The PDK used here is ASAP7 with modified .lib files: the timing, capacitance and power values were changed, while the .lef, .gds and wire RC files are unchanged. All results below are for the modified .lib, and differ from what the original PDK gives.

<file path="config.mk">
export PLATFORM = asap7
export DESIGN_NAME = filter_buf_loader
export DESIGN_NICKNAME = d
export VERILOG_FILES = /design/src/rtl/filter_buf_loader.sv
export SDC_FILE = /design/constraint.sdc
export NUM_CORES = 1
export LEC_CHECK = 0
export CORE_UTILIZATION = 30
export CORNER = TC
export DETAILED_ROUTE_END_ITERATION = 7
export DONT_BUFFER_PORTS = 1
export REMOVE_ABC_BUFFERS = 1
export SYNTH_ARGS = -nofsm -noshare
export SYNTH_HDL_FRONTEND = slang
export SYNTH_SLANG_ARGS = --single-unit
export TC_NLDM_LIB_FILES = /design/modified/asap7sc7p5t_AO_RVT_TT_nldm_211120.lib /design/modified/asap7sc7p5t_INVBUF_RVT_TT_nldm_220122.lib /design/modified/asap7sc7p5t_OA_RVT_TT_nldm_211120.lib /design/modified/asap7sc7p5t_SIMPLE_RVT_TT_nldm_211120.lib /design/modified/asap7sc7p5t_SEQ_RVT_TT_nldm_220123.lib
</file>
<file path="constraint.sdc">
# times in ps, capacitances in fF
create_clock -name clk -period 1460 [get_ports clk]
set_input_delay 292 -clock clk [delete_from_list [all_inputs] [get_ports clk]]
set_output_delay 292 -clock clk [all_outputs]
set_load 5 [all_outputs]
</file>
<file path="src/rtl/filter_buf_loader.sv">
// Filter-buffer loader: on a CSYNC load request, streams one output-channel tile
// of filter weights from memory into the filter buffer, then signals done.
module filter_buf_loader #(
  parameter int unsigned W_CHANNEL       = 8,
  parameter int unsigned W_ADDR          = 32,
  parameter int unsigned W_DATA          = 32,
  parameter int unsigned W_BUF_ADDR      = 10,
  parameter int unsigned FILT_WORDS      = 9,
  parameter int unsigned MAX_OUTSTANDING = 4
) (
  input  logic                  clk,
  input  logic                  rstn,
  input  logic [W_ADDR-1:0]     q_filter_base,
  input  logic [W_CHANNEL-1:0]  q_channel,
  input  logic                  i_fb_load_req,
  input  logic                  i_ctrl_csync_run,
  input  logic [W_CHANNEL-1:0]  i_chn_out,
  output logic                  o_mem_req,
  output logic [W_ADDR-1:0]     o_mem_addr,
  input  logic                  i_mem_gnt,
  input  logic                  i_mem_rvalid,
  input  logic [W_DATA-1:0]     i_mem_rdata,
  output logic                  o_fb_we,
  output logic [W_BUF_ADDR-1:0] o_fb_addr,
  output logic [W_DATA-1:0]     o_fb_wdata,
  output logic                  o_bm_csync_done,
  output logic                  o_busy,
  output logic                  o_err
);

  localparam int unsigned BYTES = W_DATA / 8;
  localparam int unsigned W_CNT = W_BUF_ADDR + 1;
  localparam int unsigned W_OUT = $clog2(MAX_OUTSTANDING + 1);

  typedef enum logic [1:0] {IDLE, FETCH, DRAIN, DONE} state_t;

  state_t             state;
  logic [W_CNT-1:0]   total_q;
  logic [W_CNT-1:0]   issued;
  logic [W_CNT-1:0]   written;
  logic [W_OUT-1:0]   outstanding;
  logic [W_ADDR-1:0]  addr_q;
  logic               run_lost;

  logic [W_CNT-1:0]   total_c;
  logic [W_ADDR-1:0]  start_addr;
  logic [W_CNT-1:0]   issued_nxt;
  logic               mem_req;
  logic               grant;
  logic               rv_ok;

  always_comb begin
    total_c    = W_CNT'(q_channel * FILT_WORDS);
    start_addr = q_filter_base
               + W_ADDR'(i_chn_out) * W_ADDR'(total_c) * W_ADDR'(BYTES);
    mem_req    = (state == FETCH) && (issued < total_q)
               && (outstanding < W_OUT'(MAX_OUTSTANDING));
    grant      = mem_req && i_mem_gnt;
    // Data with nothing in flight is stale (e.g. from before a reset) and is dropped.
    rv_ok      = i_mem_rvalid && (outstanding != '0);
    issued_nxt = issued + W_CNT'(grant);
  end

  assign o_mem_req  = mem_req;
  assign o_mem_addr = addr_q;
  assign o_busy     = (state != IDLE);

  always_ff @(posedge clk or negedge rstn) begin
    if (!rstn) begin
      state           <= IDLE;
      total_q         <= '0;
      issued          <= '0;
      written         <= '0;
      outstanding     <= '0;
      addr_q          <= '0;
      run_lost        <= 1'b0;
      o_fb_we         <= 1'b0;
      o_fb_addr       <= '0;
      o_fb_wdata      <= '0;
      o_bm_csync_done <= 1'b0;
      o_err           <= 1'b0;
    end else begin
      o_fb_we <= rv_ok;
      if (rv_ok) begin
        o_fb_addr  <= written[W_BUF_ADDR-1:0];
        o_fb_wdata <= i_mem_rdata;
        written    <= written + W_CNT'(1);
      end else if (i_mem_rvalid) begin
        o_err <= 1'b1;
      end

      if (grant && !rv_ok)
        outstanding <= outstanding + W_OUT'(1);
      else if (!grant && rv_ok)
        outstanding <= outstanding - W_OUT'(1);

      if (grant) begin
        issued <= issued_nxt;
        addr_q <= addr_q + W_ADDR'(BYTES);
      end

      if (i_fb_load_req && (state != IDLE))
        o_err <= 1'b1;

      // Losing CSYNC mid-load is flagged; the load still finishes but DONE is left at once.
      if (!i_ctrl_csync_run && ((state == FETCH) || (state == DRAIN))) begin
        o_err    <= 1'b1;
        run_lost <= 1'b1;
      end

      case (state)
        IDLE: begin
          if (i_fb_load_req) begin
            total_q  <= total_c;
            addr_q   <= start_addr;
            issued   <= '0;
            written  <= '0;
            run_lost <= 1'b0;
            state    <= FETCH;
          end
        end
        FETCH: begin
          if (total_q == '0) begin
            state           <= DONE;
            o_bm_csync_done <= 1'b1;
          end else if (issued_nxt == total_q) begin
            state <= DRAIN;
          end
        end
        DRAIN: begin
          if (written == total_q) begin
            state           <= DONE;
            o_bm_csync_done <= 1'b1;
          end
        end
        DONE: begin
          if (!i_ctrl_csync_run || run_lost) begin
            state           <= IDLE;
            o_bm_csync_done <= 1'b0;
          end
        end
        default: state <= IDLE;
      endcase
    end
  end

endmodule
</file>
<file path="asap7_excerpts/config.mk">
# Some lines of asap7/config.mk
# A value set with ?= is a default, which the design's own settings replace.
export DONT_USE_CELLS          = *x1p*_ASAP7* *xp*_ASAP7*
export DONT_USE_CELLS          += SDF* ICG*
export MIN_ROUTING_LAYER       ?= M2
export MIN_CLK_ROUTING_LAYER   ?= M4
export MAX_ROUTING_LAYER       ?= M7
</file>
<file path="asap7_excerpts/tech.lef">
# Some lines of asap7/lef/asap7_tech_1x_201209.lef
LAYER M1
  TYPE ROUTING ;
  DIRECTION VERTICAL ;
  PITCH 0.036 ;
  WIDTH 0.018 ;
END M1
LAYER M2
  TYPE ROUTING ;
  DIRECTION HORIZONTAL ;
  WIDTH 0.018 ;
  PITCH 0.045 0.036 ;
END M2
LAYER M3
  TYPE ROUTING ;
  DIRECTION VERTICAL ;
  PITCH 0.036 ;
  WIDTH 0.018 ;
END M3
LAYER M4
  TYPE ROUTING ;
  DIRECTION HORIZONTAL ;
  PITCH 0.048 ;
  WIDTH 0.024 ;
END M4
LAYER M5
  TYPE ROUTING ;
  DIRECTION VERTICAL ;
  PITCH 0.048 ;
  WIDTH 0.024 ;
END M5
LAYER M6
  TYPE ROUTING ;
  DIRECTION HORIZONTAL ;
  PITCH 0.064 ;
  WIDTH 0.032 ;
END M6
LAYER M7
  TYPE ROUTING ;
  DIRECTION VERTICAL ;
  PITCH 0.064 ;
  WIDTH 0.032 ;
  TYPE ROUTING ;
  DIRECTION VERTICAL ;
END M7
# Some lines of asap7/lef/asap7sc7p5t_28_R_1x_220121a.lef
SITE asap7sc7p5t
  CLASS CORE ;
  SIZE 0.054 BY 0.270 ;
END asap7sc7p5t
</file>
<file path="asap7_excerpts/setRC.tcl">
# Some lines of asap7/setRC.tcl
# kohm/um and fF/um, for estimates until the routed wires are extracted.
set_layer_rc -layer M2 -resistance 4.62311E-02 -capacitance 1.84542E-01
set_layer_rc -layer M3 -resistance 3.63251E-02 -capacitance 1.53955E-01
set_layer_rc -layer M4 -resistance 2.03083E-02 -capacitance 1.89434E-01
set_layer_rc -layer M5 -resistance 1.93005E-02 -capacitance 1.71593E-01
set_layer_rc -layer M6 -resistance 1.18619E-02 -capacitance 1.76146E-01
set_layer_rc -layer M7 -resistance 1.25311E-02 -capacitance 1.47030E-01
set_wire_rc -signal -resistance 3.23151E-02 -capacitance 1.73323E-01
set_wire_rc -clock -resistance 5.13971E-02 -capacitance 1.44549E-01
</file>
<file path="asap7_excerpts/modified/cells.lib">
/* modified .lib: these are not the original PDK's values */
/* An excerpt, not the whole library; the values are the modified ones that the flow read. Cells:
   for some kinds of gate, the type with the most instances after synthesis (run 1). Some cells of
   the worst setup path after layout (run 1) are included. Delay tables are given for some arcs of
   that path, cut to the rows and columns near its slews and loads. Of an arc's conditions, only
   those that set its delay on the path are kept. Further tables are examples, with their first few
   index points only. Units and nominal conditions, the same in each file, are given once. Other
   cells, attributes and tables are omitted. */
/* /design/modified/asap7sc7p5t_AO_RVT_TT_nldm_211120.lib (modified) */
library (asap7sc7p5t_AO_RVT_TT_nldm_211120) {
  delay_model : table_lookup;
  capacitive_load_unit (1,ff);
  leakage_power_unit : "1pW";
  time_unit : "1ps";
  voltage_unit : "1V";
  input_threshold_pct_fall : 50;
  input_threshold_pct_rise : 50;
  nom_voltage : 0.7;
  output_threshold_pct_fall : 50;
  output_threshold_pct_rise : 50;
  slew_lower_threshold_pct_fall : 10;
  slew_lower_threshold_pct_rise : 10;
  slew_upper_threshold_pct_fall : 90;
  slew_upper_threshold_pct_rise : 90;
  lu_table_template (delay_template_7x7_x1) {
    variable_1 : input_net_transition;
    variable_2 : total_output_net_capacitance;
  }
  cell (AO21x1_ASAP7_75t_R) {
    area : 0.08748;
    leakage_power () {
      value : 67.9465;
    }
    pin (Y) {
      direction : output;
      function : "(A1 * A2) + (B)";
      timing () {
        related_pin : "B";
        timing_sense : positive_unate;
        timing_type : combinational;
        when : "(!A1 * A2)";
        cell_fall (delay_template_7x7_x1) {
          index_1 ("40, 80");
          index_2 ("0.72, 1.44");
          values ( \
            "28.6523, 31.7543", \
            "34.7975, 38.0434" \
          );
        }
      }
    }
    pin (A1) {
      direction : input;
      capacitance : 0.628308;
    }
    pin (A2) {
      direction : input;
      capacitance : 0.644123;
    }
    pin (B) {
      direction : input;
      capacitance : 0.644933;
    }
  }
}
/* /design/modified/asap7sc7p5t_INVBUF_RVT_TT_nldm_220122.lib (modified) */
library (asap7sc7p5t_INVBUF_RVT_TT_nldm_211120) {
  lu_table_template (delay_template_7x7_x1) {
    variable_1 : input_net_transition;
    variable_2 : total_output_net_capacitance;
  }
  cell (BUFx2_ASAP7_75t_R) {
    area : 0.0729;
    leakage_power () {
      value : 75.0343;
    }
    pin (Y) {
      direction : output;
      function : "A";
      timing () {
        related_pin : "A";
        timing_sense : positive_unate;
        timing_type : combinational;
        cell_rise (delay_template_7x7_x1) {
          index_1 ("5, 10");
          index_2 ("1.44, 2.88");
          values ( \
            "16.1108, 19.265", \
            "17.8019, 20.8899" \
          );
        }
      }
    }
    pin (A) {
      direction : input;
      capacitance : 0.438109;
    }
  }
  cell (INVx1_ASAP7_75t_R) {
    area : 0.04374;
    leakage_power () {
      value : 30.1837;
    }
    pin (Y) {
      direction : output;
      function : "!A";
      timing () {
        related_pin : "A";
        timing_sense : negative_unate;
        timing_type : combinational;
        cell_rise (delay_template_7x7_x1) {
          index_1 ("10, 20, 40, 80");
          index_2 ("0.72, 1.44, 2.88");
          values ( \
            "7.30746, 9.75736, 14.5428", \
            "9.73829, 12.8256, 17.7783", \
            "13.1795, 17.3868, 23.7183", \
            "17.7104, 23.6236, 32.5422" \
          );
        }
      }
    }
    pin (A) {
      direction : input;
      capacitance : 0.712917;
    }
  }
}
/* /design/modified/asap7sc7p5t_OA_RVT_TT_nldm_211120.lib (modified) */
library (asap7sc7p5t_OA_RVT_TT_nldm_211120) {
  lu_table_template (delay_template_7x7_x1) {
    variable_1 : input_net_transition;
    variable_2 : total_output_net_capacitance;
  }
  cell (OA211x2_ASAP7_75t_R) {
    area : 0.11664;
    pin (Y) {
      direction : output;
      function : "(A1 * B * C) + (A2 * B * C)";
      timing () {
        related_pin : "A1";
        timing_sense : positive_unate;
        timing_type : combinational;
        cell_fall (delay_template_7x7_x1) {
          index_1 ("20, 40, 80, 160");
          index_2 ("1.44, 2.88");
          values ( \
            "34.1889, 38.023", \
            "39.0075, 42.7918", \
            "46.9446, 50.9449", \
            "59.0213, 63.2892" \
          );
        }
      }
    }
    pin (A1) {
      direction : input;
      capacitance : 0.541782;
    }
    pin (A2) {
      direction : input;
      capacitance : 0.573768;
    }
    pin (B) {
      direction : input;
      capacitance : 0.437131;
    }
    pin (C) {
      direction : input;
      capacitance : 0.448944;
    }
  }
  cell (OA21x2_ASAP7_75t_R) {
    area : 0.10206;
    leakage_power () {
      value : 112.028;
    }
    pin (Y) {
      direction : output;
      function : "(A1 * B) + (A2 * B)";
    }
    pin (A1) {
      direction : input;
      capacitance : 0.615699;
    }
    pin (A2) {
      direction : input;
      capacitance : 0.649229;
    }
    pin (B) {
      direction : input;
      capacitance : 0.635646;
    }
  }
}
/* /design/modified/asap7sc7p5t_SIMPLE_RVT_TT_nldm_211120.lib (modified) */
library (asap7sc7p5t_SIMPLE_RVT_TT_nldm_211120) {
  lu_table_template (delay_template_7x7_x1) {
    variable_1 : input_net_transition;
    variable_2 : total_output_net_capacitance;
  }
  power_lut_template (power_template_7x7_x1) {
    variable_1 : input_transition_time;
    variable_2 : total_output_net_capacitance;
  }
  cell (AND2x2_ASAP7_75t_R) {
    area : 0.08748;
    leakage_power () {
      value : 94.3652;
    }
    pin (Y) {
      direction : output;
      function : "(A * B)";
      timing () {
        related_pin : "B";
        timing_sense : positive_unate;
        timing_type : combinational;
        cell_fall (delay_template_7x7_x1) {
          index_1 ("20, 40, 80");
          index_2 ("1.44, 2.88, 5.76");
          values ( \
            "17.3045, 19.4994, 23.2692", \
            "21.8911, 24.1622, 27.9204", \
            "28.3514, 30.7709, 34.7461" \
          );
        }
      }
    }
    pin (A) {
      direction : input;
      capacitance : 0.410827;
    }
    pin (B) {
      direction : input;
      capacitance : 0.447374;
    }
  }
  cell (FAx1_ASAP7_75t_R) {
    area : 0.20412;
    leakage_power () {
      value : 133.679;
    }
    pin (CON) {
      direction : output;
      function : "(!A * !B) + (!A * !CI) + (!B * !CI)";
      internal_power () {
        related_pin : "CI";
        when : "(!A * B)";
        rise_power (power_template_7x7_x1) {
          index_1 ("5, 10");
          index_2 ("0.72, 1.44, 2.88");
          values ( \
            "0.164314, 0.164952, 0.165557", \
            "0.163152, 0.163713, 0.164457" \
          );
        }
      }
    }
    pin (SN) {
      direction : output;
      function : "(A * B * !CI) + (A * !B * CI) + (!A * B * CI) + (!A * !B * !CI)";
    }
    pin (A) {
      direction : input;
      capacitance : 1.88177;
    }
    pin (B) {
      direction : input;
      capacitance : 2.05661;
    }
    pin (CI) {
      direction : input;
      capacitance : 1.53929;
    }
  }
  cell (MAJx2_ASAP7_75t_R) {
    area : 0.13122;
    pin (Y) {
      direction : output;
      function : "(A * B) + (A * C) + (B * C)";
      timing () {
        related_pin : "C";
        timing_sense : positive_unate;
        timing_type : combinational;
        when : "(!A * B)";
        cell_fall (delay_template_7x7_x1) {
          index_1 ("20, 40, 80");
          index_2 ("1.44, 2.88, 5.76");
          values ( \
            "23.0725, 25.6688, 29.9416", \
            "26.8799, 29.468, 33.754", \
            "32.588, 35.2959, 39.758" \
          );
        }
      }
    }
    pin (A) {
      direction : input;
      capacitance : 0.615547;
    }
    pin (B) {
      direction : input;
      capacitance : 1.16154;
    }
    pin (C) {
      direction : input;
      capacitance : 0.98778;
    }
  }
  cell (NAND2x1_ASAP7_75t_R) {
    area : 0.08748;
    leakage_power () {
      value : 72.076;
    }
    pin (Y) {
      direction : output;
      function : "(!A) + (!B)";
      timing () {
        related_pin : "B";
        timing_sense : negative_unate;
        timing_type : combinational;
        cell_rise (delay_template_7x7_x1) {
          index_1 ("5, 10, 20");
          index_2 ("1.44, 2.88");
          values ( \
            "10.4492, 15.7831", \
            "11.9834, 17.3285", \
            "15.2697, 20.6129" \
          );
        }
      }
    }
    pin (A) {
      direction : input;
      capacitance : 1.00008;
    }
    pin (B) {
      direction : input;
      capacitance : 1.00023;
    }
  }
  cell (NOR2x1_ASAP7_75t_R) {
    area : 0.08748;
    leakage_power () {
      value : 63.1884;
    }
    pin (Y) {
      direction : output;
      function : "(!A * !B)";
      timing () {
        related_pin : "B";
        timing_sense : negative_unate;
        timing_type : combinational;
        cell_fall (delay_template_7x7_x1) {
          index_1 ("20, 40");
          index_2 ("0.72, 1.44");
          values ( \
            "10.6307, 13.499", \
            "13.9033, 17.8127" \
          );
        }
      }
    }
    pin (A) {
      direction : input;
      capacitance : 0.841142;
    }
    pin (B) {
      direction : input;
      capacitance : 0.854431;
    }
  }
  cell (OR3x1_ASAP7_75t_R) {
    area : 0.08748;
    leakage_power () {
      value : 76.0656;
    }
    pin (Y) {
      direction : output;
      function : "(A) + (B) + (C)";
      timing () {
        related_pin : "A";
        timing_sense : positive_unate;
        timing_type : combinational;
        cell_fall (delay_template_7x7_x1) {
          index_1 ("10, 20");
          index_2 ("0.72, 1.44");
          values ( \
            "23.0356, 26.1279", \
            "25.5041, 28.5889" \
          );
        }
      }
    }
    pin (A) {
      direction : input;
      capacitance : 0.656575;
    }
    pin (B) {
      direction : input;
      capacitance : 0.613899;
    }
    pin (C) {
      direction : input;
      capacitance : 0.614216;
    }
  }
  cell (TIEHIx1_ASAP7_75t_R) {
    area : 0.04374;
    leakage_power () {
      value : 0.701466;
    }
    pin (H) {
      direction : output;
      function : "1";
    }
  }
  cell (XNOR2x2_ASAP7_75t_R) {
    area : 0.16038;
    leakage_power () {
      value : 217.614;
    }
    pin (Y) {
      direction : output;
      function : "(A * B) + (!A * !B)";
      timing () {
        related_pin : "A";
        timing_sense : positive_unate;
        timing_type : combinational;
        when : "B";
        cell_rise (delay_template_7x7_x1) {
          index_1 ("5, 10");
          index_2 ("1.44, 2.88, 5.76");
          values ( \
            "16.3112, 19.0639, 23.7913", \
            "17.1712, 19.9236, 24.6519" \
          );
        }
      }
      internal_power () {
        related_pin : "B";
        when : "!A";
        rise_power (power_template_7x7_x1) {
          index_1 ("5, 10, 20");
          index_2 ("1.44, 2.88");
          values ( \
            "0.440722, 0.447776", \
            "0.437159, 0.44392", \
            "0.431912, 0.438673" \
          );
        }
      }
    }
    pin (A) {
      direction : input;
      capacitance : 0.836483;
    }
    pin (B) {
      direction : input;
      capacitance : 0.808699;
    }
  }
}
/* /design/modified/asap7sc7p5t_SEQ_RVT_TT_nldm_220123.lib (modified) */
library (asap7sc7p5t_SEQ_RVT_TT_nldm_220123) {
  lu_table_template (delay_template_7x7) {
    variable_1 : input_net_transition;
    variable_2 : total_output_net_capacitance;
  }
  power_lut_template (passive_power_template_7x1) {
    variable_1 : input_transition_time;
  }
  cell (DFFASRHQNx1_ASAP7_75t_R) {
    area : 0.37908;
    leakage_power () {
      value : 216.416;
    }
    pin (QN) {
      direction : output;
      function : "IQN";
      timing () {
        related_pin : "CLK";
        timing_sense : non_unate;
        timing_type : rising_edge;
        cell_rise (delay_template_7x7) {
          index_1 ("5, 10");
          index_2 ("0.72, 1.44, 2.88");
          values ( \
            "27.6944, 30.4952, 35.1009", \
            "28.6258, 31.4256, 36.0344" \
          );
        }
      }
    }
    pin (CLK) {
      direction : input;
      capacitance : 0.402722;
      internal_power () {
        when : "(!D * !RESETN * !SETN * !QN)";
        rise_power (passive_power_template_7x1) {
          index_1 ("5, 10, 20");
          values ( \
            "0.144188, 0.142618, 0.139983" \
          );
        }
      }
    }
    pin (D) {
      direction : input;
      capacitance : 0.488661;
    }
    pin (RESETN) {
      direction : input;
      capacitance : 0.643617;
    }
    pin (SETN) {
      direction : input;
      capacitance : 0.939122;
    }
    ff (IQN,IQNN) {
      clear : "!SETN";
      clocked_on : "CLK";
      next_state : "!D";
      preset : "!RESETN";
    }
  }
}
</file>
Results with the modified .lib:
# Word level (Yosys, flattened, before mapping)
# Index checks and enable logic that the tools add are counted.
[op_classes]
n_mul = 2
add_sub_neg = 6
eq_ne = 11
muxes = 28
reduce_logical = 24
magnitude_cmp = 2
[ops]
columns = ["cell", "count"]
rows = [
  ["2-to-1 mux 32 bit", 3],
  ["2-to-1 mux 11 bit", 6],
  ["adder 32 x 21 -> 32 bit", 1],
  ["adder 32 x 3 -> 32 bit, second input constant", 1],
  ["equality test 11 bit", 2],
  ["multiplier 8 x 11 -> 19 bit", 1],
  ["adder 11 x 1 -> 11 bit", 1],
  ["adder 11 x 1 -> 11 bit, second input constant", 1],
  ["zero test 11 bit", 1],
  ["less-than comparator 11 bit", 1],
  ["multiplier 8 x 4 -> 11 bit, second input constant", 1],
  ["2-to-1 mux 1 bit", 10],
  ["2-to-1 mux 2 bit", 5],
  ["nonzero test 3 bit", 3],
  ["logical AND 1 bit", 8],
  ["one-hot mux 2 bit (4 select lines)", 1],
  ["AND reduction 4 bit", 2],
  ["2-to-1 mux 3 bit", 2],
  ["inequality test 3 x 1 -> 1 bit, second input constant", 2],
  ["equality test 2 bit, second input constant", 2],
  ["inequality test 2 x 1 -> 1 bit, second input constant", 2],
  ["inequality test 2 bit, second input constant", 2],
  ["AND reduction 2 bit", 2],
  ["nonzero test 2 bit", 2],
  ["8 further kinds", 11],
]
[totals]
inputBits = 86
ff_bits = 116
wordCells = 85
out_inout_bits = 79

# Longest topological paths before layout
# Gate-level depths: netlist (run 1).
[logic_depth]
ltp_word = 9
ltp_mapped = 32
depth_no_buf = 29

# Worst setup path after synthesis (run 1)
# No wires, ideal clock.
[synth_timing]
kind = "input port to flip-flop"
from = "input q_channel[2]"
to = "register addr_q[30], in the netlist o_mem_addr[30]"
setup_time_ps = 4.6
n_path_buf = 4
path_stages = 32
t_arrival_ps = 1140.1
path_slack_ps = 315.3
t_required_ps = 1455.4
path_cell_list = "BUFx2 -> AND2x2 -> FAx1 -> AO21x1 -> OA33x2 -> AO21x2 -> AO21x2 -> BUFx6f -> AND2x2 -> NAND2x1 -> FAx1 -> FAx1 -> INVx1 -> FAx1 -> INVx1 -> FAx1 -> BUFx2 -> XOR2x2 -> AO32x1 -> AOI21x1 -> OR5x1 -> AOI21x1 -> NOR2x1 -> OA31x2 -> AO221x1 -> AO211x2 -> AO21x1 -> MAJx2 -> AO21x1 -> BUFx6f -> OA211x2 -> OR3x1"
[synth_between]
elab_chain_cells = 5
[synth_rtl]
columns = ["element", "line_no", "rtl"]
rows = [
  ["start, declared", "14", "input logic [W_CHANNEL-1:0] q_channel,"],
  ["multiplier 8 x 4 -> 11 bit", "53", "total_c = W_CNT'(q_channel * FILT_WORDS);"],
  ["multiplier 8 x 11 -> 19 bit", "55", "+ W_ADDR'(i_chn_out) * W_ADDR'(total_c) * W_ADDR'(BYTES);"],
  ["adder 32 x 21 -> 32 bit", "55", ""],
  ["2-to-1 mux 32 bit", "113", "if (i_fb_load_req) begin"],
  ["2-to-1 mux 32 bit", "111", "case (state)"],
  ["end signal, assigned", "99", "addr_q <= addr_q + W_ADDR'(BYTES);"],
  ["end signal, assigned", "115", "addr_q <= start_addr;"],
  ["end, declared", "42", "logic [W_ADDR-1:0] addr_q;"],
]
# No other way between the ends.
# A chain may end at the register's enable or synchronous reset.

# Worst setup path in the final report (run 1)
# Ends and elaborated chain as after synthesis.

# Use of the excerpt's cells after synthesis (run 1)
[synth_cell_usage]
columns = ["lib_cell", "count", "total_area_um2"]
rows = [
  ["INVx1", 211, 9.229],
  ["DFFASRHQNx1", 116, 43.973],
  ["AND2x2", 116, 10.148],
  ["XNOR2x2", 87, 13.953],
  ["AO21x1", 77, 6.736],
  ["BUFx2", 75, 5.468],
  ["NAND2x1", 68, 5.949],
  ["FAx1", 60, 12.247],
  ["OR3x1", 48, 4.199],
  ["OA21x2", 46, 4.695],
  ["NOR2x1", 36, 3.149],
  ["MAJx2", 17, 2.231],
  ["OA211x2", 17, 1.983],
  ["TIEHIx1", 1, 0.044],
  ["types not in the excerpt (31)", 329, 40.285],
  ["total", 1304, 164.287],
]

# Worst setup path after layout (run 1), arc by arc
# Loads are pin plus wire capacitance. Wire resistance can move a delay away from a plain table lookup.
[layout_launch]
kind = "input port to flip-flop"
input_arrival_ps = 292.0
[layout_path_arcs]
columns = ["lib_cell", "pins", "edge_in_out", "input_wire_delay_ps", "input_transition_ps", "load_cap_fF", "cell_delay_ps"]
rows = [
  ["AND2x2", "A to Y", "rise to rise", 1.1, 3.6, 1.63, 14.0],
  ["FAx1", "CI to SN", "rise to fall", 0.1, 9.0, 3.05, 59.2],
  ["AO21x1", "B to Y", "fall to fall", 0.2, 67.7, 0.66, 32.6],
  ["OA33x2", "A3 to Y", "fall to fall", 0.0, 10.6, 2.93, 44.1],
  ["AO21x2", "B to Y", "fall to fall", 0.2, 21.8, 3.42, 33.7],
  ["AO21x2", "A1 to Y", "fall to fall", 0.3, 18.3, 8.52, 41.5],
  ["AND2x2", "B to Y", "fall to fall", 1.1, 36.4, 2.20, 22.2],
  ["NAND2x1", "B to Y", "fall to rise", 0.1, 9.7, 2.11, 14.3],
  ["FAx1", "B to SN", "rise to fall", 0.1, 22.9, 1.71, 44.3],
  ["FAx1", "CI to SN", "fall to fall", 0.1, 40.4, 0.82, 35.9],
  ["INVx1", "A to Y", "fall to rise", 0.1, 23.1, 2.16, 16.0],
  ["FAx1", "B to SN", "rise to fall", 0.2, 20.8, 0.78, 31.0],
  ["[4 not listed]", "--", "--", "--", "--", "--", "--"],
  ["AOI21x1", "B to Y", "rise to fall", 0.1, 19.9, 3.06, 17.4],
  ["OR5x1", "A to Y", "fall to fall", 0.4, 29.6, 2.60, 45.1],
  ["AOI21x1", "A2 to Y", "fall to rise", 0.3, 26.1, 2.09, 20.9],
  ["NOR2x1", "B to Y", "rise to fall", 0.1, 27.0, 0.61, 11.3],
  ["OA31x2", "B1 to Y", "fall to fall", 0.0, 16.9, 1.75, 30.6],
  ["AO221x1", "C to Y", "fall to fall", 0.1, 14.2, 1.03, 32.8],
  ["AO211x2", "C to Y", "fall to fall", 0.1, 14.1, 1.75, 25.5],
  ["AO21x1", "A1 to Y", "fall to fall", 0.1, 11.8, 2.65, 28.7],
  ["MAJx2", "C to Y", "fall to fall", 0.6, 23.1, 4.09, 27.9],
  ["AO21x1", "A2 to Y", "fall to fall", 0.3, 16.1, 9.08, 49.0],
  ["OA211x2", "A1 to Y", "fall to fall", 2.4, 69.4, 0.78, 43.0],
  ["OR3x1", "A to Y", "fall to fall", 0.1, 15.8, 0.59, 23.9],
]
[layout_path_end]
t_arrival_ps = 1228.8
t_required_ps = 1518.0
path_slack_ps = 289.2

Results with the modified .lib:
==> results of run 1 <==
## cells in the mapped netlist (8+ instances only)
master,count
AND3x1_ASAP7_75t_R,88
OR4x1_ASAP7_75t_R,18
AO22x1_ASAP7_75t_R,8
FAx1_ASAP7_75t_R,60
NOR2x1_ASAP7_75t_R,36
XOR2x2_ASAP7_75t_R,42
INVx1_ASAP7_75t_R,211
BUFx2_ASAP7_75t_R,75
OR2x2_ASAP7_75t_R,32
OA21x2_ASAP7_75t_R,46
AND4x1_ASAP7_75t_R,16
OR5x1_ASAP7_75t_R,9
AOI21x1_ASAP7_75t_R,14
DFFASRHQNx1_ASAP7_75t_R,116
OR3x1_ASAP7_75t_R,48
OA211x2_ASAP7_75t_R,17
NAND2x1_ASAP7_75t_R,68
XNOR2x2_ASAP7_75t_R,87
OAI22x1_ASAP7_75t_R,9
AND2x2_ASAP7_75t_R,116
MAJx2_ASAP7_75t_R,17
AO221x1_ASAP7_75t_R,8
AO21x1_ASAP7_75t_R,77
OAI21x1_ASAP7_75t_R,23
## area by class of cell
class	instances	area, sq um
fill	2491	366.6
multi-input combinational	896	104.9
sequential	116	43.97
inverter	211	9.229
clock buffer	17	5.307
tie	116	5.074
tap	172	5.016
clock inverter	15	1.371
timing repair buffer	2	0.1750
## registers in the layout, indices dropped and copies added (netlist names)
name,flops
o_fb_wdata,32
outstanding,3
state,2
written,11
o_fb_addr,10
o_err,1
o_bm_csync_done,1
o_mem_addr,32
total_q,11
o_fb_we,1
issued,11
run_lost,1
## cell families after synthesis
| group | Yosys count | share of synthesized area, % |
|---|---|---|
| other | 1 | 0.02662 |
| buffers and inverters | 291 | 9.354 |
| adder cells (fa/ha/maj) | 77 | 8.813 |
| XOR/XNOR | 130 | 12.70 |
| AO/OA/AOI/OAI | 247 | 18.03 |
| flip-flops | 116 | 26.77 |
| AND/OR/NAND/NOR | 442 | 24.31 |
## worst min path at each step
stage / start / end / slack (ps) / cells after the start
after global placement: issued[10] / issued[10] / 40 / 1
after CTS: issued[10] / issued[10] / 40 / 1
after floorplan: issued[10] / issued[10] / 38 / 1
after detailed placement: issued[10] / issued[10] / 41 / 1
final: issued[10] / issued[10] / 40 / 1
after global routing: issued[10] / issued[10] / 42 / 1
## layer usage
metal	vias up	GRT usage (%)	part of all wire, %
M1	4129	-	-
M2	6238	14.65	37
M3	593	12.97	47
M4	91	2.989	13
M5	0	2.102	4.0
M6	0	0	0
M7	-	0	0
## stage by stage
step	setup WS (ps)	area [sq um]	total power [mW]
detailed placement	233.2	168.4	0.7075
finish	289.2	175.0	0.8077
CTS	297.4	175.0	0.8147
floorplan	293.0	163.2	0.6557
global route	259.4	175.0	0.8502
global placement	243.3	168.4	0.7008
## power by group through the flow
stage	registers, mW	clock network, mW	logic (mW)
after detailed placement	0.0690	0	0.639
after global placement	0.0688	0	0.632
after CTS	0.0683	0.107	0.640
after floorplan	0.0669	0	0.589
final	0.0681	0.105	0.635
after global routing	0.0696	0.110	0.671
==> results_tabular.tex, run 1 <==
\begin{tabular}{lr}
\hline
Metric & Value \\
\hline
\multicolumn{2}{l}{\textbf{Timing}} \\
\quad Final worst path period share & between 80 and 90\% \\
\quad Number of pins with negative max-slew slack in the final report & 0 \\
\quad Number of hold-slack violations in the final timing report & 0 \\
\quad Setup TNS & 0 ps \\
\quad Post-layout min period & $\sim$1200 ps \\
\quad Upper clock frequency limit & roughly 0.85 GHz \\
\quad Setup violation total in the final timing report & 0 \\
\quad Setup repair after global routing missed its margin & no \\
\quad Setup skew after layout & 6.041 ps \\
\quad Worst-Margin Slew & $\sim$200 ps \\
\quad Worst hold slack & roughly 40 ps \\
\quad Worst rel slew slack & 36.42\% \\
\multicolumn{2}{l}{\textbf{Clock tree}} \\
\quad \# resized after CTS & 0 \\
\quad Master cell of the clock root buffer & BUFx8\_ASAP7\_75t\_R \\
\quad Deepest clock path buffer count & 2 \\
\quad Insertion delay of the later-clocked pin in the worst-skew pair & between 60 and 70 ps \\
\quad Clock tree from TritonCTS & built \\
\quad Hold buffers post-CTS & 0 \\
\quad Clock-pin transition on the worst setup and hold timing paths & approximately 12 ps \\
\quad CTS H-Tree Depth & 4 \\
\quad Clk sink count & around 120 \\
\quad Total clock buffers created by CTS & 17 \\
\quad Post-CTS setup repair buffer count & 0 \\
\multicolumn{2}{l}{\textbf{Yosys}} \\
\quad Netlist Area Pre-Place & $\sim$160 sq um \\
\quad Total of flip-flops plus latches after synthesis & about 120 \\
\quad Mean post-synth cell area & between 0.1 and 0.15 sq um \\
\quad Share of synthesized registers carrying an async set or reset & 100.0\% \\
\quad Number of distinct library cells after synthesis & 45 \\
\quad Predominant post-synthesis flop cell & DFFASRHQNx1\_ASAP7\_75t\_R \\
\quad Fraction of post-synthesis cell area in the top cell type by area & 26.77\% \\
\quad Register area share after synthesis & $\sim$27\% \\
\quad Post-Synthesis Cells & around 1300 \\
\quad Synth top area cells & DFFASRHQNx1\_ASAP7\_75t\_R (27\%), XNOR2x2\_ASAP7\_75t\_R (8.5\%), FAx1\_ASAP7\_75t\_R (7.5\%) \\
\quad Synthesis Warnings & 1 \\
\quad Largest area contributor in the netlist & DFFASRHQNx1\_ASAP7\_75t\_R \\
\multicolumn{2}{l}{\textbf{Critical path}} \\
\quad Worst R2R Path Depth & 14 \\
\quad Cell with the largest stage delay on the worst path & FAx1\_ASAP7\_75t\_R \\
\quad Worst setup path endpoint & o\_mem\_addr[30] \\
\quad Worst path most repeated cell & FAx1\_ASAP7\_75t\_R \\
\quad Data arrival at the endpoint of the critical path & 1229 ps \\
\quad Biggest cell delay along the critical path & about 95 ps \\
\quad Buffering stage count on the worst path with inverters included & 2 \\
\quad End of the worst register-to-register path & o\_mem\_addr[29] \\
\quad Crit path launch & q\_channel[2] \\
\quad Kind of critical path & in -> reg \\
\quad Critical path depth & 28 \\
\quad Worst R2R Setup Slack & between 900 and 1000 ps \\
\quad Maximum net fanout on the critical path & 14 \\
\quad Kind of capture point of the worst setup path & flip-flop \\
\quad Category of the worst setup path launch point & primary input \\
\quad Origin of the critical flop-to-flop path & total\_q[1] \\
\quad Data required time of the worst path & 1518 ps \\
\quad Cell type group with the largest total delay on the critical path & compound AO/OA/AOI/OAI gates \\
\multicolumn{2}{l}{\textbf{Power}} \\
\quad Net Sw Power & 397.6 uW \\
\quad Leakage & around 85 nW \\
\quad Power share of the clock group & between 10\% and 20\% \\
\quad Portion of total power attributed to sequential cells & 8.4\% \\
\quad Fraction of power consumed by combinational cells & about four fifths \\
\quad Cell area power density & 4614 nW/um\^{}2 \\
\quad Internal power component & a little over 400 uW \\
\quad Switching power as a share of total power & approximately half \\
\quad Maximum ir drop on the vdd rail & between 0.002 and 0.003 V \\
\multicolumn{2}{l}{\textbf{Floorplan}} \\
\quad Count of standard-cell rows & between 80 and 90 \\
\quad Top-level port count & $\sim$170 \\
\quad Die Height & 25.40 microns \\
\quad Initial core utilization & a little under a third \\
\quad Horiz. Die Dim & about 25 microns \\
\quad Area of the die & about 650 sq um \\
\quad Area inside the core boundary & between 500 and 600 sq um \\
\multicolumn{2}{l}{\textbf{Cells and area}} \\
\quad Non-filler instance count after layout & 1545 \\
\quad Diode insertion count for antenna repair & 0 \\
\quad Utilization after layout & between 30\% and 40\% \\
\quad Layout net count & about 1500 \\
\quad Commonest non-fill, non-tap cells in the layout & INVx1\_ASAP7\_75t\_R (211), AND2x2\_ASAP7\_75t\_R (116), DFFASRHQNx1\_ASAP7\_75t\_R (116), TIEHIx1\_ASAP7\_75t\_R (116), AND3x1\_ASAP7\_75t\_R (88) \\
\quad Proportion of layout cells with a drive suffix above 1 & a little under a third \\
\quad Layout overhead on the synthesized area & 6.550\% \\
\quad Most frequent standard cell in the layout excluding fill and tap cells & INVx1\_ASAP7\_75t\_R \\
\multicolumn{2}{l}{\textbf{Flow run}} \\
\quad Reported max-cap violation count & 0 \\
\multicolumn{2}{l}{\textbf{Detailed routing}} \\
\quad Routed length on M2 & approximately 1.3 mm \\
\quad Wirelength, routed & 3.540 mm \\
\quad Post-detailed-route count of antenna-violating nets & 0 \\
\quad M4 Wirelength & approximately 450 microns \\
\quad Total via count in the routed design & between 10000 and 15000 \\
\quad Post-detailed-route wirelength per cell & about 2.3 microns \\
\quad Starting DRC count in detailed routing & approximately 330 \\
\quad Drt via density & just over 7 \\
\quad DR pass1 iterations & 4 \\
\quad DRC violation count after routing & 0 \\
\quad Amount of wire on M3 after detailed routing & about 1.7 mm \\
\multicolumn{2}{l}{\textbf{Place}} \\
\quad DP Cell Count & $\sim$1500 \\
\quad Global placer's final weighted congestion & between 0.5 and 0.6 \\
\quad Port Buf Inserts & 0 \\
\quad Post-DP HPWL & 2.812 mm \\
\multicolumn{2}{l}{\textbf{Hold path}} \\
\quad Worst hold-check path type & reg -> reg \\
\multicolumn{2}{l}{\textbf{Global route}} \\
\quad First-pass GRT wire length & approximately 5.5 mm \\
\quad Vias in the first global route & $\sim$10000 \\
\quad Pin count of the biggest net entering global routing & $\sim$120 \\
\quad Overall routing resource usage & 6.673\% \\
\quad Total congestion overflow after global routing & 0 \\
\multicolumn{2}{l}{\textbf{Run status}} \\
\quad Status & complete, no violations \\
\hline
\end{tabular}
Power figures use the tool's default switching activity.
==> run 2, diff against run 1 <==
- ABC_AREA: unset -> 1
- clock period: 1460 -> 1179 ps (I/O delays scaled with it)
Results with the modified .lib:
==> run 2 against run 1 <==
  * Power rose by 38%
  * Combinational power grew 35%
  * Area after synthesis decreased by 5.0%
  * Worst setup slack worse by 21 ps
  * Global-route usage shrank 0.19 points
  * Via count shrank 7.6%
  * Sequential share of layout area up 0.87 points
  * Utilization up 0.50 points
  * Highest routed layer unchanged
==> results_tabular.tex, run 2 <==
\begin{tabular}{lr}
\hline
Metric & Value \\
\hline
\multicolumn{2}{l}{\textbf{Run status}} \\
\quad Status & complete, no violations (unchanged) \\
\multicolumn{2}{l}{\textbf{Floorplan}} \\
\quad Area of the die & 615.5 sq um (was 645.2 sq um) \\
\quad Horiz. Die Dim & 24.81 microns (was 25.40 microns) \\
\quad Die Height & 24.81 microns (was 25.40 microns) \\
\quad Area inside the core boundary & 515.6 sq um (was 541.7 sq um) \\
\quad Initial core utilization & 30.27\% (was 30.33\%) \\
\quad Count of standard-cell rows & 84 (was 86) \\
\quad Top-level port count & 165 (unchanged) \\
\multicolumn{2}{l}{\textbf{Critical path}} \\
\quad Kind of capture point of the worst setup path & flip-flop (unchanged) \\
\quad Category of the worst setup path launch point & primary input (unchanged) \\
\quad Buffering stage count on the worst path with inverters included & 5 (was 2) \\
\quad Worst path most repeated cell & FAx1\_ASAP7\_75t\_R (unchanged) \\
\quad Maximum net fanout on the critical path & 11 (was 14) \\
\quad Cell type group with the largest total delay on the critical path & adder cells (was compound AO/OA/AOI/OAI gates) \\
\quad Data arrival at the endpoint of the critical path & 958 ps (was 1229 ps) \\
\quad Data required time of the worst path & 1227 ps (was 1518 ps) \\
\quad Cell with the largest stage delay on the worst path & FAx1\_ASAP7\_75t\_R (unchanged) \\
\quad Kind of critical path & in -> reg (unchanged) \\
\quad Biggest cell delay along the critical path & 59 ps (was 95 ps) \\
\multicolumn{2}{l}{\textbf{Power}} \\
\quad Total design power & 1.114 mW (was 807.7 uW) \\
\quad Leakage & 78.56 nW (was 84.62 nW) \\
\quad Maximum ir drop on the vdd rail & 0.002545 V (was 0.002627 V) \\
\quad Cell area power density & 6584 nW/um\^{}2 (was 4614 nW/um\^{}2) \\
\multicolumn{2}{l}{\textbf{Yosys}} \\
\quad Mean post-synth cell area & 0.1216 sq um (was 0.1260 sq um) \\
\quad Share of synthesized registers carrying an async set or reset & 100.0\% (unchanged) \\
\quad Number of distinct library cells after synthesis & 35 (was 45) \\
\quad Total of flip-flops plus latches after synthesis & 116 (unchanged) \\
\quad Count leader, synth & INVx1\_ASAP7\_75t\_R (unchanged) \\
\quad Register area share after synthesis & 28.17\% (was 26.77\%) \\
\quad Fraction of post-synthesis cell area in the top cell type by area & 28.17\% (was 26.77\%) \\
\quad Synth top area cells & DFFASRHQNx1\_ASAP7\_75t\_R (28\%), NOR2x1\_ASAP7\_75t\_R (9.0\%), XOR2x2\_ASAP7\_75t\_R (8.9\%) (was DFFASRHQNx1\_ASAP7\_75t\_R (27\%), XNOR2x2\_ASAP7\_75t\_R (8.5\%), FAx1\_ASAP7\_75t\_R (7.5\%)) \\
\quad Most frequent cells after synthesis & INVx1\_ASAP7\_75t\_R (248), NOR2x1\_ASAP7\_75t\_R (160), DFFASRHQNx1\_ASAP7\_75t\_R (116), AND2x2\_ASAP7\_75t\_R (111), AO21x1\_ASAP7\_75t\_R (99) (was INVx1\_ASAP7\_75t\_R (211), AND2x2\_ASAP7\_75t\_R (116), DFFASRHQNx1\_ASAP7\_75t\_R (116), AND3x1\_ASAP7\_75t\_R (88), XNOR2x2\_ASAP7\_75t\_R (87)) \\
\quad Synthesis Warnings & 1 (unchanged) \\
\quad Largest area contributor in the netlist & DFFASRHQNx1\_ASAP7\_75t\_R (unchanged) \\
\quad Netlist Area Pre-Place & 156.1 sq um (was 164.3 sq um) \\
\quad Predominant post-synthesis flop cell & DFFASRHQNx1\_ASAP7\_75t\_R (unchanged) \\
\quad Post-Synthesis Cells & 1284 (was 1304) \\
\multicolumn{2}{l}{\textbf{Detailed routing}} \\
\quad Post-detailed-route count of antenna-violating nets & 0 (unchanged) \\
\quad Starting DRC count in detailed routing & 211 (was 326) \\
\quad Total via count in the routed design & 10210 (was 11051) \\
\quad DR pass1 iterations & 4 (unchanged) \\
\quad Post-detailed-route wirelength per cell & 2.080 microns (was 2.291 microns) \\
\quad Drt via density & 6.574 (was 7.153) \\
\quad Wirelength, routed & 3.230 mm (was 3.540 mm) \\
\quad DRC violation count after routing & 0 (unchanged) \\
\multicolumn{2}{l}{\textbf{Timing}} \\
\quad Final worst path period share & $\sim$77\% \\
\quad Number of pins with negative max-slew slack in the final report & 0 (unchanged) \\
\quad Setup violation total in the final timing report & 0 (unchanged) \\
\quad Setup repair after global routing missed its margin & no (unchanged) \\
\quad Worst-Margin Slew & 198.9 ps (was 203.5 ps) \\
\quad Post-layout min period & around 900 ps \\
\quad Number of hold-slack violations in the final timing report & 0 (unchanged) \\
\quad Worst hold slack & 37.76 ps (was 40.03 ps) \\
\quad Upper clock frequency limit & roughly 1.1 GHz \\
\quad Worst rel slew slack & 37.83\% (was 36.42\%) \\
\quad Setup skew after layout & 5.864 ps (was 6.041 ps) \\
\quad Setup TNS & 0 ps (unchanged) \\
\multicolumn{2}{l}{\textbf{Global route}} \\
\quad First-pass GRT wire length & 5.022 mm (was 5.508 mm) \\
\quad Vias in the first global route & 9513 (was 10248) \\
\quad Overall routing resource usage & 6.484\% (was 6.673\%) \\
\quad Total congestion overflow after global routing & 0 (unchanged) \\
\quad Pin count of the biggest net entering global routing & 117 (unchanged) \\
\multicolumn{2}{l}{\textbf{Clock tree}} \\
\quad CTS H-Tree Depth & 4 (unchanged) \\
\quad Deepest clock path buffer count & 2 (unchanged) \\
\quad Clock tree from TritonCTS & built (unchanged) \\
\quad Insertion delay of the later-clocked pin in the worst-skew pair & 69 ps (was 68 ps) \\
\quad Clk sink count & 116 (unchanged) \\
\quad Hold buffers post-CTS & 0 (unchanged) \\
\quad \# resized after CTS & 0 (unchanged) \\
\quad Clock-pin transition on the worst setup and hold timing paths & 11 ps (was 12 ps) \\
\quad Total clock buffers created by CTS & 17 (unchanged) \\
\quad Post-CTS setup repair buffer count & 0 (unchanged) \\
\quad Master cell of the clock root buffer & BUFx8\_ASAP7\_75t\_R (unchanged) \\
\multicolumn{2}{l}{\textbf{Flow run}} \\
\quad Reported max-cap violation count & 0 (unchanged) \\
\multicolumn{2}{l}{\textbf{Cells and area}} \\
\quad Area occupied by multi-input gates & 97.47 sq um (was 104.9 sq um) \\
\quad Fill cell total of the finished layout & 2426 (was 2491) \\
\quad Diode insertion count for antenna repair & 0 (unchanged) \\
\quad Sequential cell area & 43.97 sq um (unchanged) \\
\quad Utilization after layout & 32.81\% (was 32.32\%) \\
\quad Commonest non-fill, non-tap cells in the layout & INVx1\_ASAP7\_75t\_R (247), NOR2x1\_ASAP7\_75t\_R (160), DFFASRHQNx1\_ASAP7\_75t\_R (116), TIEHIx1\_ASAP7\_75t\_R (116), AND2x2\_ASAP7\_75t\_R (111) (was INVx1\_ASAP7\_75t\_R (211), AND2x2\_ASAP7\_75t\_R (116), DFFASRHQNx1\_ASAP7\_75t\_R (116), TIEHIx1\_ASAP7\_75t\_R (116), AND3x1\_ASAP7\_75t\_R (88)) \\
\quad Most frequent standard cell in the layout excluding fill and tap cells & INVx1\_ASAP7\_75t\_R (unchanged) \\
\quad Layout net count & 1518 (was 1506) \\
\quad Proportion of layout cells with a drive suffix above 1 & 23.03\% (was 30.88\%) \\
\quad Layout overhead on the synthesized area & 8.388\% (was 6.550\%) \\
\multicolumn{2}{l}{\textbf{Place}} \\
\quad Port Buf Inserts & 0 (unchanged) \\
\quad Post-DP HPWL & 2.613 mm (was 2.812 mm) \\
\quad Global placer's final weighted congestion & 0.5707 (was 0.5733) \\
\multicolumn{2}{l}{\textbf{Hold path}} \\
\quad Worst hold-check path type & reg -> reg (unchanged) \\
\hline
\end{tabular}
[run 2: cell count changes after synthesis, moves of 29 or more]
cell	previous run	this run
XNOR2x2_ASAP7_75t_R	87	28
BUFx2_ASAP7_75t_R	75	46
NOR2x1_ASAP7_75t_R	36	160
INVx1_ASAP7_75t_R	211	248
XOR2x2_ASAP7_75t_R	42	87
OR3x1_ASAP7_75t_R	48	8
[run 2: cells by family after synthesis]
kind of cell / Yosys count / share of synthesized area [%]
simple gates: 464 / 26.93
buf+inv: 298 / 9.359
compound gates: 211 / 13.89
xor+xnor: 128 / 13.27
flops: 116 / 28.17
fa+ha+maj: 66 / 8.350
other cells: 1 / 0.02802
[run 2: path summary, 6_finish.rpt]
| path | from | end | slack, ps | depth (start not counted) |
|---|---|---|---|---|
| hold / removal | issued[10] | issued[10] | 38 | 1 |
| max in group asynchronous | rstn | o_mem_addr[10] | 972 | 0 |
| min in group asynchronous | rstn | o_fb_wdata[5] | 160 | 0 |
| hold reg to reg | issued[10] | issued[10] | 38 | 1 |
| setup reg to reg | total_q[1] | o_mem_addr[30] | 767 | 16 |
| setup / recovery | q_channel[2] | o_mem_addr[26] | 269 | 31 |
[run 2: per-stage QoR]
step	setup WS (ps)	cells	instance area [sq um]
2_1_floorplan	255.2	1351	157.5
3_3_place_gp	215.2	1521	162.6
3_5_place_dp	205.6	1521	162.6
4_1_cts	270.0	1553	169.2
5_1_grt	236.4	1553	169.2
6_report	268.7	1553	169.2
[run 2: where the power goes]
group	total, mW	internal [mW]	switching [mW]
Combinational	0.855	0.336	0.519
Clock	0.128	0.0685	0.0591
Sequential	0.131	0.0893	0.0415
Total	1.11	0.494	0.620
[run 2: layer usage]
layer	global-route usage [%]	wire length, microns	up-vias
M7	0	0	-
M6	0	0	0
M5	2.179	142	0
M4	2.812	335	99
M3	13.03	1559	499
M2	13.71	1193	5733
M1	-	-	3879
[run 2: area by class of cell]
cell class / count / share of cell area, %
tap: 168 / 2.896
clock buffer: 17 / 3.137
sequential: 116 / 25.99
inverter: 250 / 6.489
tie: 116 / 2.999
clock inverter: 15 / 0.7411
timing repair buffer: 2 / 0.1379
multi-input combinational: 869 / 57.61
==> run 3, diff against run 2 <==
- clock period: 1179 -> 920 ps (I/O delays scaled with it)
Results with the modified .lib:
==> run 3 against run 2 <==
  * First-iteration DRC count grew 13%
  * Power grew 29%
  * Sequential share of layout area is essentially flat
  * Count of clock-buffer cells in the layout grew 1
  * Sequential cell count is the same
  * Die area is the same
  * Worst setup slack lost 210 ps
  * Sequential power grew 28%
  * Worst hold slack gained 2.7 ps
  * Critical path type unchanged
  * Largest power group unchanged
==> results_tabular.tex, run 3 (synthesized netlist as in run 2, its figures left out) <==
\begin{tabular}{lr}
\hline
Metric & Value \\
\hline
\multicolumn{2}{l}{\textbf{Timing}} \\
\quad Worst-Margin Slew & 212.0 ps (was 198.9 ps) \\
\quad Number of hold-slack violations in the final timing report & 0 (unchanged) \\
\quad Worst rel slew slack & 33.75\% (was 37.83\%) \\
\quad Setup skew after layout & 5.570 ps (was 5.864 ps) \\
\quad Number of pins with negative max-slew slack in the final report & 0 (unchanged) \\
\quad Setup repair after global routing missed its margin & no (unchanged) \\
\quad Post-layout min period & between 800 and 900 ps \\
\quad Final worst path period share & between 90\% and 100\% \\
\quad Setup TNS & 0 ps (unchanged) \\
\quad Setup violation total in the final timing report & 0 (unchanged) \\
\quad Upper clock frequency limit & roughly 1.2 GHz \\
\multicolumn{2}{l}{\textbf{Run status}} \\
\quad Status & complete, no violations (unchanged) \\
\multicolumn{2}{l}{\textbf{Detailed routing}} \\
\quad Drt via density & 6.579 (was 6.574) \\
\quad Wirelength, routed & 3.303 mm (was 3.230 mm) \\
\quad Total via count in the routed design & 10231 (was 10210) \\
\quad Post-detailed-route wirelength per cell & 2.124 microns (was 2.080 microns) \\
\quad DR pass1 iterations & 4 (unchanged) \\
\quad Starting DRC count in detailed routing & 238 (was 211) \\
\quad Post-detailed-route count of antenna-violating nets & 0 (unchanged) \\
\quad DRC violation count after routing & 0 (unchanged) \\
\multicolumn{2}{l}{\textbf{Cells and area}} \\
\quad Diode insertion count for antenna repair & 0 (unchanged) \\
\quad Non-filler instance count after layout & 1555 (was 1553) \\
\quad Proportion of layout cells with a drive suffix above 1 & 23.14\% (was 23.03\%) \\
\quad Layout overhead on the synthesized area & 8.528\% (was 8.388\%) \\
\quad Commonest non-fill, non-tap cells in the layout & INVx1\_ASAP7\_75t\_R (247), NOR2x1\_ASAP7\_75t\_R (160), DFFASRHQNx1\_ASAP7\_75t\_R (116), TIEHIx1\_ASAP7\_75t\_R (116), AND2x2\_ASAP7\_75t\_R (111) (unchanged) \\
\quad Most frequent standard cell in the layout excluding fill and tap cells & INVx1\_ASAP7\_75t\_R (unchanged) \\
\quad Layout net count & 1520 (was 1518) \\
\multicolumn{2}{l}{\textbf{Floorplan}} \\
\quad Count of standard-cell rows & 84 (unchanged) \\
\quad Initial core utilization & 30.27\% (unchanged) \\
\quad Die Height & 24.81 microns (unchanged) \\
\quad Top-level port count & 165 (unchanged) \\
\quad Area inside the core boundary & 515.6 sq um (unchanged) \\
\quad Area of the die & 615.5 sq um (unchanged) \\
\quad Horiz. Die Dim & 24.81 microns (unchanged) \\
\multicolumn{2}{l}{\textbf{Clock tree}} \\
\quad Total clock buffers created by CTS & 17 (unchanged) \\
\quad Clock tree from TritonCTS & built (unchanged) \\
\quad Post-CTS setup repair buffer count & 0 (unchanged) \\
\quad Master cell of the clock root buffer & BUFx8\_ASAP7\_75t\_R (unchanged) \\
\quad Hold buffers post-CTS & 0 (unchanged) \\
\quad Deepest clock path buffer count & 2 (unchanged) \\
\quad Insertion delay of the later-clocked pin in the worst-skew pair & 70 ps (was 69 ps) \\
\quad Clock-pin transition on the worst setup and hold timing paths & 11 ps (about the same) \\
\quad \# resized after CTS & 0 (unchanged) \\
\quad CTS H-Tree Depth & 4 (unchanged) \\
\quad Clk sink count & 116 (unchanged) \\
\multicolumn{2}{l}{\textbf{Global route}} \\
\quad Vias in the first global route & 9772 (was 9513) \\
\quad First-pass GRT wire length & 5.152 mm (was 5.022 mm) \\
\quad Pin count of the biggest net entering global routing & 117 (unchanged) \\
\quad Total congestion overflow after global routing & 0 (unchanged) \\
\quad Overall routing resource usage & 6.625\% (was 6.484\%) \\
\multicolumn{2}{l}{\textbf{Place}} \\
\quad Port Buf Inserts & 0 (unchanged) \\
\quad Post-DP HPWL & 2.655 mm (was 2.613 mm) \\
\quad Global placer's final weighted congestion & 0.5918 (was 0.5707) \\
\quad DP Cell Count & 1523 (was 1521) \\
\multicolumn{2}{l}{\textbf{Critical path}} \\
\quad Kind of capture point of the worst setup path & flip-flop (unchanged) \\
\quad Maximum net fanout on the critical path & 12 (was 11) \\
\quad Biggest cell delay along the critical path & 79 ps (was 59 ps) \\
\quad Data arrival at the endpoint of the critical path & 907 ps (was 958 ps) \\
\quad Kind of critical path & in -> reg (unchanged) \\
\quad Data required time of the worst path & 969 ps (was 1227 ps) \\
\quad Worst path most repeated cell & FAx1\_ASAP7\_75t\_R (unchanged) \\
\quad Cell with the largest stage delay on the worst path & FAx1\_ASAP7\_75t\_R (unchanged) \\
\quad Category of the worst setup path launch point & primary input (unchanged) \\
\multicolumn{2}{l}{\textbf{Power}} \\
\quad Maximum ir drop on the vdd rail & 0.003593 V (was 0.002545 V) \\
\quad Leakage & 78.70 nW (was 78.56 nW) \\
\quad Cell area power density & 8460 nW/um\^{}2 (was 6584 nW/um\^{}2) \\
\multicolumn{2}{l}{\textbf{Flow run}} \\
\quad Reported max-cap violation count & 0 (unchanged) \\
\multicolumn{2}{l}{\textbf{Hold path}} \\
\quad Worst hold-check path type & reg -> reg (unchanged) \\
\hline
\end{tabular}
run 3: changes by cell type in the layout (fill, tap and decap cells not counted), sizes merged:
cell	change
BUF	+3
INV	-1
run 3: per-stage QoR:
stage	power [mW]	util (%)	hold WS [ps]	setup WS, ps	cell area (sq um)
3_3_place_gp	1.268	31.57	39.42	8.308	162.8
4_1_cts	1.447	32.86	40.48	60.97	169.4
3_5_place_dp	1.278	31.57	40.30	-2.145	162.8
2_1_floorplan	1.181	-	36.02	48.00	157.5
6_report	1.433	32.86	40.43	61.47	169.4
5_1_grt	1.518	32.86	41.94	22.54	169.4
run 3: worst max-delay path: cells and delay by family:
| kind | cells | cell delay, ps |
|---|---|---|
| compound gates | 7 | 144 |
| xor+xnor | 4 | 109 |
| fa+ha+maj | 5 | 235 |
| buf+inv | 5 | 101 |
| simple gates | 8 | 128 |
run 3: final cells by class:
class / count / area [sq um]
fillers: 2398 / 346.2
well taps: 168 / 4.899
flip-flops and latches: 116 / 43.97
repair buffers: 4 / 0.4082
clock inverters: 14 / 1.181
tie cells: 116 / 5.074
inverters: 250 / 10.98
multi-input cells: 869 / 97.47
clock buffers: 18 / 5.424
run 3: power by group:
| part | switching, mW | internal [mW] |
|---|---|---|
| logic | 0.667 | 0.433 |
| clock network | 0.0766 | 0.0889 |
| registers | 0.0537 | 0.114 |
run 3: worst paths after layout:
| path | startpoint | end | slack, ps | cells past startpoint |
|---|---|---|---|---|
| max in group asynchronous | rstn | o_mem_addr[27] | 752 | 0 |
| min in group asynchronous | rstn | o_fb_wdata[5] | 104 | 0 |
| worst max-delay path | q_channel[0] | o_mem_addr[26] | 61 | 29 |
| worst min-delay path | issued[10] | issued[10] | 40 | 1 |
| worst min register to register | issued[10] | issued[10] | 40 | 1 |
| worst max register to register | total_q[1] | o_mem_addr[30] | 510 | 16 |
run 3: per-layer routing:
| layer | vias to the layer above | track usage [%] | routed length, microns | share of wire, % |
|---|---|---|---|---|
| M3 | 520 | 13.11 | 1565 | 47 |
| M4 | 123 | 2.907 | 355 | 11 |
| M7 | - | 0 | 0 | 0 |
| M1 | 3883 | - | - | - |
| M5 | 0 | 2.671 | 187 | 5.7 |
| M6 | 0 | 0 | 0 | 0 |
| M2 | 5705 | 13.83 | 1195 | 36 |
